===== src/rtl/mole_spawner.sv =====
// Mole spawner: drops pseudo-random moles into 5 holes, ages them and retires each on hit or escape.
// Optional define SPEEDUP_EN shortens the spawn interval after every 8th successful spawn.
module mole_spawner #(
  parameter int unsigned SPAWN_INTERVAL = 32'd25_000_000,
  parameter int unsigned MOLE_LIFETIME  = 32'd50_000_000,
  parameter int unsigned MAX_ACTIVE     = 3,
  parameter logic [15:0] LFSR_SEED      = 16'hACE1
`ifdef SPEEDUP_EN
  ,
  parameter int unsigned SPEEDUP_STEP   = 32'd1_000_000,
  parameter int unsigned MIN_INTERVAL   = 32'd5_000_000
`endif
) (
  input  logic       clock,
  input  logic       resetn,
  input  logic       enable,
  input  logic [2:0] moleHit,
  output logic [4:0] molesGenerated,
  output logic       moleEscaped,
  output logic [7:0] spawnCount
);

  typedef enum logic [1:0] {StIdle, StWait, StSpawn} state_e;

  state_e      r_state, w_state_next;
  logic [31:0] r_wait_cnt, w_wait_next;
  logic [31:0] r_life [5];
  logic [31:0] w_life_next [5];
  logic [4:0]  r_moles, w_moles_next;
  logic [7:0]  r_count, w_count_next;
  logic [15:0] r_lfsr, w_lfsr_next;
  logic [31:0] w_interval_next;

  logic [2:0]  w_cand;
  logic [2:0]  w_popcnt;
  logic        w_found;
  logic [2:0]  w_spawn_idx;
  logic [4:0]  w_hit_dec, w_hit_vec, w_expire;
  logic        w_spawn_ok;

  function automatic logic [2:0] wrap5(input logic [2:0] base, input int unsigned off);
    logic [3:0] s;
    s = {1'b0, base} + 4'(off);
    return (s >= 4'd5) ? 3'(s - 4'd5) : s[2:0];
  endfunction

  assign w_lfsr_next = enable ? {r_lfsr[0] ^ r_lfsr[2] ^ r_lfsr[3] ^ r_lfsr[5], r_lfsr[15:1]}
                              : r_lfsr;
  assign w_cand      = (r_lfsr[2:0] >= 3'd5) ? r_lfsr[2:0] - 3'd5 : r_lfsr[2:0];

  always_comb begin
    w_popcnt = '0;
    for (int i = 0; i < 5; i++) begin
      w_popcnt = w_popcnt + 3'(r_moles[i]);
    end
  end

  // First free hole from the candidate, wrapping; uses start-of-cycle occupancy only.
  always_comb begin
    w_found     = 1'b0;
    w_spawn_idx = '0;
    for (int k = 0; k < 5; k++) begin
      if (!w_found && !r_moles[wrap5(w_cand, k)]) begin
        w_found     = 1'b1;
        w_spawn_idx = wrap5(w_cand, k);
      end
    end
  end

  always_comb begin
    w_hit_dec = '0;
    case (moleHit)
      3'd1:    w_hit_dec[0] = 1'b1;
      3'd2:    w_hit_dec[1] = 1'b1;
      3'd3:    w_hit_dec[2] = 1'b1;
      3'd4:    w_hit_dec[3] = 1'b1;
      3'd5:    w_hit_dec[4] = 1'b1;
      default: w_hit_dec = '0;
    endcase
  end

  always_comb begin
    for (int i = 0; i < 5; i++) begin
      w_expire[i] = r_moles[i] && (r_life[i] == 32'd0);
    end
  end

  assign w_hit_vec   = w_hit_dec & r_moles;
  assign w_spawn_ok  = enable && (r_state == StSpawn) && (32'(w_popcnt) < MAX_ACTIVE) && w_found;
  assign moleEscaped = enable && |(w_expire & ~w_hit_vec);

`ifdef SPEEDUP_EN
  logic [31:0] r_interval;

  always_comb begin
    w_interval_next = r_interval;
    if (!enable) begin
      w_interval_next = 32'(SPAWN_INTERVAL);
    end else if (w_spawn_ok && (r_count != 8'hFF) && (r_count[2:0] == 3'd7)) begin
      w_interval_next = (r_interval >= 32'(MIN_INTERVAL) + 32'(SPEEDUP_STEP))
                      ? r_interval - 32'(SPEEDUP_STEP) : 32'(MIN_INTERVAL);
    end
  end

  always_ff @(posedge clock or negedge resetn) begin
    if (!resetn) begin
      r_interval <= 32'(SPAWN_INTERVAL);
    end else begin
      r_interval <= w_interval_next;
    end
  end
`else
  assign w_interval_next = 32'(SPAWN_INTERVAL);
`endif

  always_comb begin
    w_state_next = r_state;
    w_wait_next  = r_wait_cnt;
    case (r_state)
      StIdle: begin
        if (enable) begin
          w_state_next = StWait;
          w_wait_next  = w_interval_next - 32'd1;
        end
      end
      StWait: begin
        // Reaching 1 here means the interval elapses with the following SPAWN cycle.
        if (r_wait_cnt <= 32'd1) begin
          w_state_next = StSpawn;
          w_wait_next  = '0;
        end else begin
          w_wait_next  = r_wait_cnt - 32'd1;
        end
      end
      StSpawn: begin
        w_state_next = StWait;
        w_wait_next  = w_interval_next - 32'd1;
      end
      default: begin
        w_state_next = StIdle;
        w_wait_next  = '0;
      end
    endcase
    if (!enable) begin
      w_state_next = StIdle;
      w_wait_next  = '0;
    end
  end

  always_comb begin
    w_moles_next = r_moles;
    w_life_next  = r_life;
    w_count_next = r_count;
    if (!enable) begin
      w_moles_next = '0;
      w_count_next = '0;
      for (int i = 0; i < 5; i++) begin
        w_life_next[i] = '0;
      end
    end else begin
      for (int i = 0; i < 5; i++) begin
        if (w_hit_vec[i]) begin
          w_moles_next[i] = 1'b0;
          w_life_next[i]  = '0;
        end else if (r_moles[i]) begin
          if (r_life[i] == 32'd0) begin
            w_moles_next[i] = 1'b0;
          end else begin
            w_life_next[i]  = r_life[i] - 32'd1;
          end
        end
      end
      if (w_spawn_ok) begin
        w_moles_next[w_spawn_idx] = 1'b1;
        w_life_next[w_spawn_idx]  = 32'(MOLE_LIFETIME) - 32'd1;
        if (r_count != 8'hFF) begin
          w_count_next = r_count + 8'd1;
        end
      end
    end
  end

  always_ff @(posedge clock or negedge resetn) begin
    if (!resetn) begin
      r_state    <= StIdle;
      r_wait_cnt <= '0;
      r_moles    <= '0;
      r_count    <= '0;
      r_lfsr     <= LFSR_SEED;
      for (int i = 0; i < 5; i++) begin
        r_life[i] <= '0;
      end
    end else begin
      r_state    <= w_state_next;
      r_wait_cnt <= w_wait_next;
      r_moles    <= w_moles_next;
      r_count    <= w_count_next;
      r_lfsr     <= w_lfsr_next;
      for (int i = 0; i < 5; i++) begin
        r_life[i] <= w_life_next[i];
      end
    end
  end

  assign molesGenerated = r_moles;
  assign spawnCount     = r_count;

endmodule

===== config.mk =====
export PLATFORM = ihp-sg13g2
export DESIGN_NAME = mole_spawner
export DESIGN_NICKNAME = d
export VERILOG_FILES = /design/src/rtl/mole_spawner.sv
export SDC_FILE = /design/constraint.sdc
export NUM_CORES = 1
export LEC_CHECK = 0
export ABC_AREA = 1
export BUFFER_PORTS_ARGS = -buffer_cell sg13g2_buf_2
export CAP_MARGIN = 10
export CORE_AREA = 25 25 273 252
export DETAILED_ROUTE_END_ITERATION = 8
export DIE_AREA = 0 0 298 277
export PLACE_DENSITY_LB_ADDON = 0.08
export RECOVER_POWER = 25
export SYNTH_ARGS = -nofsm -noshare
export SYNTH_HDL_FRONTEND = slang
export SYNTH_SLANG_ARGS = --single-unit

===== constraint.sdc =====
create_clock -name clock -period 1.9 [get_ports clock]
set_input_delay 0.19 -clock clock [delete_from_list [all_inputs] [get_ports clock]]
set_output_delay 0.19 -clock clock [all_outputs]
set_load 0.01 [all_outputs]

==> results.md, run 1 <==
- H-tree depth: 2
- Failing checks: setup timing
- Final setup fails: 83
- Cts bufs inserted: 33
- Rel. slew slack: a little over 80%
- Setup ws final: -0.350 ns
- End of the critical path: moleEscaped
- P_leak: approximately 1900 nW
- Reg2reg setup slack: -0.08 ns
- Largest net degree at the start of global routing: 9
- R2R Path End: r_life[121]
- Net count after synthesis: 1535
- Multi-input gate area: 0.0103 mm2
- Share of cells above drive strength 1: between 15 and 20%
- Core Rows: slightly below 60
- Total Power Consumption: approximately 15 mW
- Metal2 GRT Util: between 10% and 20%
- Drt total wl: 41600 um
- Metal2 wire length: about 22000 um
- Top FF cell, synth: dfrbpq_1
- Min-delay worst type: primary input to async pin
- Hold_buf cts: 0
- Period utilization: 118%
- Final nets: roughly 1900
- Area leader, netlist: dfrbpq_1
- Total track usage: roughly 6.4%
- Peak VDD IR: about 7.4 mV
- CP Cell Sequence: nor2_2 -> nand4_1 -> buf_2 -> nor3_2 -> nand4_1 -> buf_2 -> nor3_2 -> nand4_1 -> nor3_2 -> nand3_1 -> nor2b_2 -> nand2b_1 -> nand2_2 -> nand2_2 -> buf_8
- Critical path required time: 1.71 ns
- WP buf/inv: 3
- Worst skew pair latency: ~0.31 ns
- WP depth: 15
- CTS tree: built
- Worst-margin pin slew: 0.469 ns
- Crit path max-delay family: simple AND/OR/NAND/NOR gates
- GR peak layer: Metal2
- Syn_area_per_cell: ~14 um2
- Clock Tree Buf Depth: 3
- PwrDens: between 500 and 600 mW/mm2
- Fin. max-slew vios: 0
- Final Wtd Congestion: ~0.46
- Die height: approximately 280 um
- Slowest cell delay on critical path: approximately 0.18 ns
- Die area: around 0.083 mm2
- HPWL after detailed placement: ~30000 um
- Crit-path max FO: 2
- Synth top area share: between 40% and 50%
- Place WS: -0.157 ns
- Status: finished with violations
- Max cap viols: 0
- # IOs: 20
- Post-route ant nets: 0
- Post-synthesis cell type count: 33
- Initial Utilization: approximately 40%
- Via count: about 11000
- Metal3 routed wirelength: between 15000 and 20000 um
- Initial antenna violation count: 0
- Metal4 demand-to-capacity share in global routing: 0%
- Pins over their fanout limit: 0
- Vias in the first global route: 11149
- Clock skew: 0.0150 ns
- Sequential Area: 0.0109 mm2
- First-pass GRT wire length: around 67000 um
- Synth top area cells: dfrbpq_1 50%, nand2_1 9.0%, a21oi_1 7.1%, nor2_1 6.2%, o21ai_1 5.3%
- Endpoints failing hold: 0
- Synth warnings: 1
- Worst Reg2Reg Path Length in Cells: 19
- Clock transition at the registers of the reported paths: 0.03 ns
- P&R area growth vs syn: 23.2%
- Tap cells: 0
- Vias per cell: roughly 5.7
- Die width: a little under 300 um
- Post-route DRC: 0
- Most instantiated library cell after synthesis: nand2_1
- Clock root buffer: buf_8
- Final-layout fill cell count: roughly 3300
- Critical-path top delay cell: dfrbpq_2
- WL per Instance: 22.2 um
- WL Metal4: 473 um
- Cell Area, Synth: between 0.02 and 0.025 mm2
- ANT cells: 0
- Router iterations before antenna repair: 4
- Synth cell count leaders: 272 x nand2_1, 223 x dfrbpq_1, 189 x nor2_1
- Final core occ: 49.0%
- Detailed Route Iter0 Violations: just under 400
- Arrival @ worst endpoint: roughly 2 ns
- CP Launch Type: register
- PortBufs: 19
- Total grt overflow: 0
- Reg2reg start: r_lfsr[2]
- Grt Metal3 use: 11.2%
- Crit path kind: register to primary output
- CTS Sinks: 223
- CP endpoint kind: primary output
- RSZ-0062 raised after global routing: true
- Area of the core: between 0.05 and 0.06 mm2
- Yosys reg bits: ~220
- Critical Path Source: r_life[96]
- Syn Inst Count: approximately 1500
- Fin crit period: ~2.3 ns
- Max Clk Rate: 0.444 GHz
- Sequential fraction of the synthesis area: between 40 and 50%
[worst register-to-register path, stage delays in order (launching register included)]
cell,delay [ns]
dfrbpq_2,0.19
nor2_2,0.11
buf_2,0.11
nand2_2,0.06
o21ai_1,0.12
nor2_1,0.06
nand2_1,0.04
nand2b_1,0.08
nor2_2,0.08
buf_1,0.08
nand3_1,0.11
or3_1,0.21
nand2_2,0.06
nand2_2,0.06
buf_1,0.09
nor2_2,0.08
buf_8,0.09
buf_2,0.10
a21oi_1,0.04
a21oi_1,0.08
[flip-flops by register name, summed over array words and instances, names as in the netlist]
name            flops
r_life            160
r_wait_cnt         32
molesGenerated      5
spawnCount          8
r_state             2
r_lfsr             16
[worst min-delay path by stage]
stage,startpoint,to,slack (ns),cells after the start
3_3_place_gp,r_lfsr[13],r_lfsr[12],0.26,1
4_1_cts,resetn,r_life[92],0.09,1
6_report,resetn,r_life[92],0.13,1
3_5_place_dp,r_lfsr[13],r_lfsr[12],0.26,1
5_1_grt,resetn,r_life[92],0.12,1
2_1_floorplan,r_lfsr[8],r_lfsr[7],0.25,1
[per-layer routing]
metal	part of all wire, %	vias to the layer above
Metal1	-	5826
Metal2	52	4838
Metal3	46	84
Metal4	1.1	0
Metal5	0	-
[power breakdown]
| part | internal (mW) | switching, mW |
|---|---|---|
| clock | 2.32 | 1.36 |
| combinational | 1.71 | 2.20 |
| sequential | 6.87 | 0.174 |
| total | 10.9 | 3.73 |
[cells by family (layout without fill, tap and decap cells)]
| family | count (synthesis) | after routing | share of synthesized area [%] |
|---|---|---|---|
| muxes | 5 | 5 | 0.413 |
| AOI/OAI and AO/OA | 316 | 316 | 13.3 |
| DFF | 223 | 223 | 49.8 |
| xor gates and xnor gates | 68 | 68 | 4.50 |
| and+or+nand+nor | 689 | 689 | 25.5 |
| buffers and inverters | 228 | 571 | 6.50 |
[per-stage QoR]
| step | hold slack, ns | cell area (um2) | std cells | TNS [ns] |
|---|---|---|---|---|
| 2_1_floorplan | 0.247 | 22000 | 1529 | -0.0305 |
| 3_3_place_gp | 0.255 | 24100 | 1783 | -6.99 |
| 3_5_place_dp | 0.257 | 24100 | 1783 | -6.64 |
| 4_1_cts | 0.0882 | 25800 | 1834 | -6.88 |
| 5_1_grt | 0.116 | 27000 | 1872 | -20.45 |
| 6_report | 0.131 | 27000 | 1872 | -2.72 |
[layout by cell type, fill, tap and decap left out, types with 5 or more instances in the layout]
cell type  instances
a21o_1            12
a21oi_1          119
a21oi_2           52
buf_1            277
buf_16            32
buf_2             49
buf_4              5
buf_8             37
dfrbpq_1         214
dfrbpq_2           9
inv_1            157
inv_2             11
mux2_1             5
nand2_1          232
nand2_2           44
nand2b_1          36
nand3_1           62
nand3b_1           5
nand4_1           17
nor2_1           156
nor2_2            42
nor2b_1           20
nor2b_2            6
nor3_1            24
nor3_2            20
nor4_1            12
o21ai_1          129
xnor2_1           50
xor2_1            18
[area by class of cell]
| class | count | share of cell area (%) |
|---|---|---|
| clock buffer | 33 | 5.13 |
| clock inverter | 1 | 0.0201 |
| inverter | 170 | 3.56 |
| multi-input combinational | 1078 | 38.0 |
| sequential | 223 | 40.5 |
| timing repair buffer | 367 | 12.8 |
[timing repair]
| action | 4_1_cts | 5_1_grt |
|---|---|---|
| pin swaps | 14 | 65 |
| resized for setup | 47 | 191 |
| setup buffers | 22 | 49 |
| endpoints found under the setup margin | 127 | 178 |
| endpoints found under the hold margin | 0 | 0 |
Power figures use the tool's default switching activity.
==> run 2: changes to the inputs <==
--- a/config.mk
+++ b/config.mk
@@ -8,6 +8,8 @@
 export ABC_AREA = 1
 export BUFFER_PORTS_ARGS = -buffer_cell sg13g2_buf_2
 export CAP_MARGIN = 10
+export CELL_PAD_IN_SITES_DETAIL_PLACEMENT = 0
+export CELL_PAD_IN_SITES_GLOBAL_PLACEMENT = 1
 export CORE_AREA = 25 25 273 252
 export DETAILED_ROUTE_END_ITERATION = 8
 export DIE_AREA = 0 0 298 277
==> run 2 against run 1 <==
  * Critical path depth grew 9
  * The flow still finishes with violations (setup timing)
  * Global-route usage grew 0.12 points
  * Register-to-register slack lost 0.32 ns
  * Utilization grew 0.63 points
  * Largest cell class unchanged
  * Sequential power is essentially flat
  * Hold slack gained 0.0031 ns
  * Wire length grew 2.0%
  * First-iteration DRC count grew 5.1%
  * Non-clock buffer count is the same
==> results.md, run 2 (synthesis results as in run 1) <==
- Tap cells: 0
- Clock root buffer: buf_8
- Worst Hold Launch: enable
- Crit-path max FO: 4
- Worst-margin pin slew: 0.427 ns
- HPWL after detailed placement: around 30000 um
- Peak VDD IR: 30.1 mV
- WHS Path Cells: 2
- Die width: 298 um
- First-pass GRT wire length: about 67000 um
- Total Power Consumption: about 15 mW
- Period utilization: 121%
- CTS Sinks: roughly 220
- ANT cells: 0
- Crit path kind: register to register
- Clock transition at the registers of the reported paths: 0.03 ns
- Total negative slack: -3.10 ns
- Worst skew pair latency: between 0.3 and 0.4 ns
- Largest regs: r_life x160, r_wait_cnt x32, r_lfsr x16
- Clock skew: ~0.014 ns
- PwrDens: roughly 550 mW/mm2
- Endpoints failing hold: 0
- Initial antenna violation count: 0
- Critical path required time: 2.07 ns
- Most common cell after layout, fill and taps aside: buf_1
- Min-delay worst type: primary input to register
- Detailed Route Iter0 Violations: 414
- Post-route ant nets: 0
- Setup ws final: -0.404 ns
- CP Launch Type: register
- CTS tree: built
- Final-layout fill cell count: between 3000 and 4000
- WL per Instance: approximately 23 um
- Area of the core: around 0.055 mm2
- Status: finished with violations
- Cell Area, Placed: 0.0240 mm2
- Rel. slew slack: between 80% and 90%
- Largest net degree at the start of global routing: 9
- Largest reg by FF count: r_life
- Drt total wl: between 40000 and 50000 um
- Post-route DRC: 0
- Pins over their fanout limit: 0
- Die area: about 0.083 mm2
- Max reg flops: 160
- RSZ-0062 raised after global routing: true
- Final core occ: about half
- Fin cells: between 1500 and 2000
- Max cap viols: 0
- Initial Utilization: between 30 and 40%
- Total track usage: around 6.6%
- Die height: approximately 280 um
- CP endpoint kind: register
- P&R area growth vs syn: 24.7%
- Worst Hold End: r_lfsr[2]
- Failing checks: setup timing
- Critical-path top delay cell: nand4_1
- Max Clk Rate: 0.434 GHz
- Final nets: approximately 1900
- Cts bufs inserted: 33
- Clock Tree Buf Depth: 3
- Router iterations before antenna repair: 4
- Placed Cells: 1776
- Core Rows: 59
- P_leak: 1890 nW
- # IOs: 20
- Fin crit period: 2.30 ns
- Via count: ~11000
- Final Cell Area: about 0.027 mm2
- Reg2reg setup slack: -0.40 ns
- Reg2reg start: r_life[65]
- H-tree depth: 2
- Final setup fails: 12
- Hold_buf cts: 0
- Worst Reg2Reg Path Length in Cells: 24
- Total grt overflow: 0
- WHS: approximately 0.13 ns
- Share of cells above drive strength 1: between 20 and 25%
- Arrival @ worst endpoint: 2.48 ns
- Commonest non-fill, non-tap cells in the layout: 267 x buf_1, 208 x nand2_1, 207 x dfrbpq_1
- PortBufs: 19
- Place WS: -0.299 ns
- Slowest cell delay on critical path: between 0.15 and 0.2 ns
- Vias per cell: roughly 5.7
- CP Cell Sequence: nor2_2 -> nand4_1 -> nor3_2 -> nand4_1 -> nor3_2 -> buf_1 -> buf_1 -> buf_1 -> buf_1 -> buf_1 -> buf_1 -> buf_1 -> buf_1 -> buf_1 -> buf_2 -> buf_8 -> inv_2 -> nor2b_2 -> nor2b_2 -> inv_2 -> nor2_2 -> nand2b_1 -> xor2_1 -> o21ai_1
- Vias in the first global route: ~11000
- Final Wtd Congestion: 0.465
- R2R Path End: r_life[84]
- Crit-path most repeated cell: buf_1
- Fin. max-slew vios: 0
-- run 2: cell types whose count changed in the layout (fill, tap and decap cells not counted), moves of 5 or more --
cell	delta
nand2_1	-24
dfrbpq_2	+7
a21oi_2	+8
a21oi_1	-8
dfrbpq_1	-7
buf_1	-10
nor2_1	-5
nand2_2	+24
nor2_2	+5
buf_2	+5
-- run 2: layer usage --
metal / GRT usage, % / vias up / routed length, um
Metal1: - / 5838 / -
Metal2: 15.3 / 4800 / 22600
Metal4: 0 / 0 / 452
Metal5: 0 / - / 0
Metal3: 11.3 / 96 / 19400
-- run 2: layout make-up --
class | count | area (um2) | share of cell area [%]
multi-input combinational | 1078 | 10400 | 38.1
clock inverter | 1 | 5.44 | 0.0199
inverter | 170 | 969 | 3.54
sequential | 223 | 11000 | 40.0
clock buffer | 33 | 1390 | 5.07
timing repair buffer | 367 | 3630 | 13.2
-- run 2: worst max path at each step --
stage / end / startpoint / slack, ns / depth (start not counted)
floorplan: moleEscaped / r_life[64] / -0.03 / 12
global placement: moleEscaped / r_life[32] / -0.30 / 14
detailed placement: moleEscaped / r_life[32] / -0.30 / 14
CTS: moleEscaped / r_life[32] / -0.36 / 15
global route: moleEscaped / r_life[65] / -0.62 / 14
finish: r_life[84] / r_life[65] / -0.40 / 24
-- run 2: timing repair --
| action | CTS | global route |
|---|---|---|
| gates resized for setup | 29 | 272 |
| setup buffers | 8 | 71 |
| hold endpoints to repair | 0 | 0 |
| pin swaps | 14 | 77 |
| endpoints found under the setup margin | 141 | 183 |
-- run 2: report_power, final --
group / total, mW / internal [mW] / switching, mW
clock network: 3.69 / 2.32 / 1.36
logic: 4.35 / 2.03 / 2.32
registers: 7.06 / 6.88 / 0.177
total: 15.1 / 11.2 / 3.86
-- run 2: critical path, delay by kind of cell, from the launching register on --
| kind | cells | cell delay, ns |
|---|---|---|
| flops | 1 | 0.18 |
| buf+inv | 13 | 0.82 |
| compound gates | 1 | 0.09 |
| simple gates | 9 | 0.97 |
| xor+xnor | 1 | 0.10 |
==> run 3: changes to the inputs <==
--- a/config.mk
+++ b/config.mk
@@ -10,9 +10,9 @@
 export CAP_MARGIN = 10
 export CELL_PAD_IN_SITES_DETAIL_PLACEMENT = 0
 export CELL_PAD_IN_SITES_GLOBAL_PLACEMENT = 1
-export CORE_AREA = 25 25 273 252
+export CORE_AREA = 25 25 312 286
 export DETAILED_ROUTE_END_ITERATION = 8
-export DIE_AREA = 0 0 298 277
+export DIE_AREA = 0 0 337 311
 export PLACE_DENSITY_LB_ADDON = 0.08
 export RECOVER_POWER = 25
 export SYNTH_ARGS = -nofsm -noshare
==> run 3 against run 2 <==
  * The run still ends with setup timing unresolved
  * Non-clock buffer count rose by 33
  * First-iteration DRC count fell by 16%
  * Sequential share of layout area fell by 0.41 points
  * Utilization fell by 12 points
  * Hold slack improved by 0.13 ns
  * Register-to-register slack improved by 0.27 ns
  * Sequential cell count did not move
  * Sequential power barely moved
  * Critical path depth fell by 10
  * Critical endpoint is now moleEscaped
  * Highest routed layer unchanged
==> results.md, run 3 (synthesis results as in run 1) <==
- Final-layout fill cell count: slightly below 5000
- Fin crit period: about 2.2 ns
- Crit path kind: register to primary output
- Crit-path most repeated cell: nor3_2
- RSZ-0062 raised after global routing: true
- Min-delay worst type: register to register
- Status: finished with violations
- R2R Path End: r_life[143]
- Total grt overflow: 0
- Reg2reg setup slack: -0.13 ns
- Total track usage: about 5.5%
- Clock root buffer: buf_16
- Max cap viols: 0
- Share of cells above drive strength 1: between 15 and 20%
- Final Cell Area: ~0.028 mm2
- PwrDens: ~560 mW/mm2
- Peak VDD IR: roughly 12 mV
- Worst Hold End: r_lfsr[12]
- Crit-path max FO: 2
- Die area: ~0.10 mm2
- Clock network fraction of total power: between 20 and 30%
- Die width: about 340 um
- Commonest non-fill, non-tap cells in the layout: 296 x buf_1, 214 x nand2_1, 214 x dfrbpq_1
- Critical-path top delay cell: nand4_1
- CTS Sinks: 223
- Failing checks: setup timing
- Reg power frac: between 40% and 50%
- Post-route DRC: 0
- Worst Reg2Reg Path Length in Cells: 24
- Largest regs: r_life x160, r_wait_cnt x32, r_lfsr x16
- Clock skew: 0.00949 ns
- Final core occ: between 30 and 40%
- Max reg flops: 160
- Initial antenna violation count: 0
- Setup ws final: -0.322 ns
- PortBufs: 19
- Fin. max-slew vios: 0
- Metal2 GRT Util: between 10% and 20%
- Router iterations before antenna repair: 4
- Via count: 10768
- Period utilization: 117%
- CP Cell Sequence: nor2_2 -> nand4_1 -> nor3_2 -> nand4_1 -> nor3_2 -> nand4_1 -> buf_2 -> nor3_2 -> nand3_1 -> nor3_2 -> buf_2 -> nor2_2 -> nand2_2 -> buf_8
- Grt Metal3 use: 9.58%
- Final setup fails: 27
- P_leak: 3010 nW
- Internal power: 11.5 mW
- Detailed Route Iter0 Violations: ~350
- Final nets: about 1900
- Vias in the first global route: 11366
- Largest net degree at the start of global routing: 9
- Area of the core: about 0.074 mm2
- CP Launch Type: register
- Tap cells: 0
- Final Wtd Congestion: about 0.48
- Worst-margin pin slew: just under 0.4 ns
- Core Rows: 68
- H-tree depth: 2
- Arrival @ worst endpoint: 2.03 ns
- Slowest cell delay on critical path: 0.20 ns
- # IOs: 20
- Initial Utilization: between 20% and 30%
- Pins over their fanout limit: 0
- First-pass GRT wire length: 70500 um
- Clock Tree Buf Depth: 3
- Endpoints failing hold: 0
- Clock transition at the registers of the reported paths: around 0.030 ns
- Logic pwr share: 28.9%
- CTS tree: built
- Die height: slightly above 300 um
- Cell Area, Placed: 0.0242 mm2
- Max Clk Rate: roughly 0.45 GHz
- Psw: 3.98 mW
- Vias per cell: between 5 and 6
- Drt total wl: ~45000 um
- CP endpoint kind: primary output
- Worst skew pair latency: between 0.2 and 0.3 ns
- Reg2reg start: r_life[137]
- Critical path required time: between 1.5 and 2 ns
- HPWL after detailed placement: roughly 33000 um
- Most common cell after layout, fill and taps aside: buf_1
- Cts bufs inserted: 33
- Worst Hold Launch: r_lfsr[13]
- WL per Instance: approximately 24 um
- P&R area growth vs syn: 25.9%
- GR peak layer: Metal2
- Rel. slew slack: 84.4%
- Largest reg by FF count: r_life
- Switch share: 25.7%
- Post-route ant nets: 0
- Metal4 demand-to-capacity share in global routing: 0%
- WHS Path Cells: 1
- ANT cells: 0
run 3: changes by cell type in the layout (fill, tap and decap cells not counted), moves of 6 or more:
cell,previous run,this run
nand2_1,208,214
dfrbpq_2,16,9
inv_2,15,9
dfrbpq_1,207,214
buf_1,267,296
a21oi_1,111,130
nand2_2,68,62
a21oi_2,60,41
run 3: cell type report:
class / count / area, um2 / area share [%]
Clock buffer: 33 / 1500 / 5.42
Timing Repair Buffer: 400 / 3900 / 14.1
Multi-Input combinational cell: 1078 / 10300 / 37.4
Inverter: 170 / 971 / 3.51
Sequential cell: 223 / 10900 / 39.6
Clock inverter: 1 / 5.44 / 0.0197
run 3: power groups by stage:
stage	clock (mW)	sequential, mW	combinational [mW]
after floorplan	0	7.05	2.19
after global placement	0	7.08	3.44
after detailed placement	0	7.08	3.39
after CTS	4.04	7.04	3.80
after global routing	4.22	7.07	5.01
final	3.96	7.04	4.48
run 3: worst max-delay path by stage:
stage | end | cells past startpoint | startpoint | slack, ns
after global routing | moleEscaped | 14 | r_life[65] | -0.58
final | moleEscaped | 14 | r_life[65] | -0.32
after floorplan | moleEscaped | 12 | r_life[64] | -0.03
after detailed placement | moleEscaped | 14 | r_life[0] | -0.35
after global placement | moleEscaped | 14 | r_life[0] | -0.38
after CTS | moleEscaped | 14 | r_life[65] | -0.47
run 3: metrics by stage:
step | worst slack (ns) | hold WS (ns) | power, mW | cells | setup TNS [ns]
after floorplan | -0.0305 | 0.247 | 9.24 | 1529 | -0.0305
after global placement | -0.379 | 0.253 | 10.5 | 1796 | -21.28
after detailed placement | -0.348 | 0.257 | 10.5 | 1796 | -15.17
after CTS | -0.467 | 0.188 | 14.9 | 1856 | -6.16
after global routing | -0.578 | 0.289 | 16.3 | 1905 | -24.86
final | -0.322 | 0.264 | 15.5 | 1905 | -1.22
run 3: repair_timing:
| action | 4_1_cts | 5_1_grt |
|---|---|---|
| setup endpoints to repair | 158 | 186 |
| gates resized for setup | 105 | 163 |
| pin swaps | 28 | 64 |
| hold buffers | 0 | 0 |
| endpoints found under the hold margin | 0 | 0 |
| setup buffers | 29 | 85 |
run 3: metal layers:
layer   share of wire [%]  routed length, um
Metal2                 53              23900
Metal3                 46              20700
Metal4               0.50                225
Metal5                  0                  0
run 3: critical path, delay by kind of cell, from the launching register on:
kind / cells / cell delay [ns]
flip-flops: 1 / 0.18
buffers and inverters: 3 / 0.31
AND/OR/NAND/NOR: 11 / 1.29
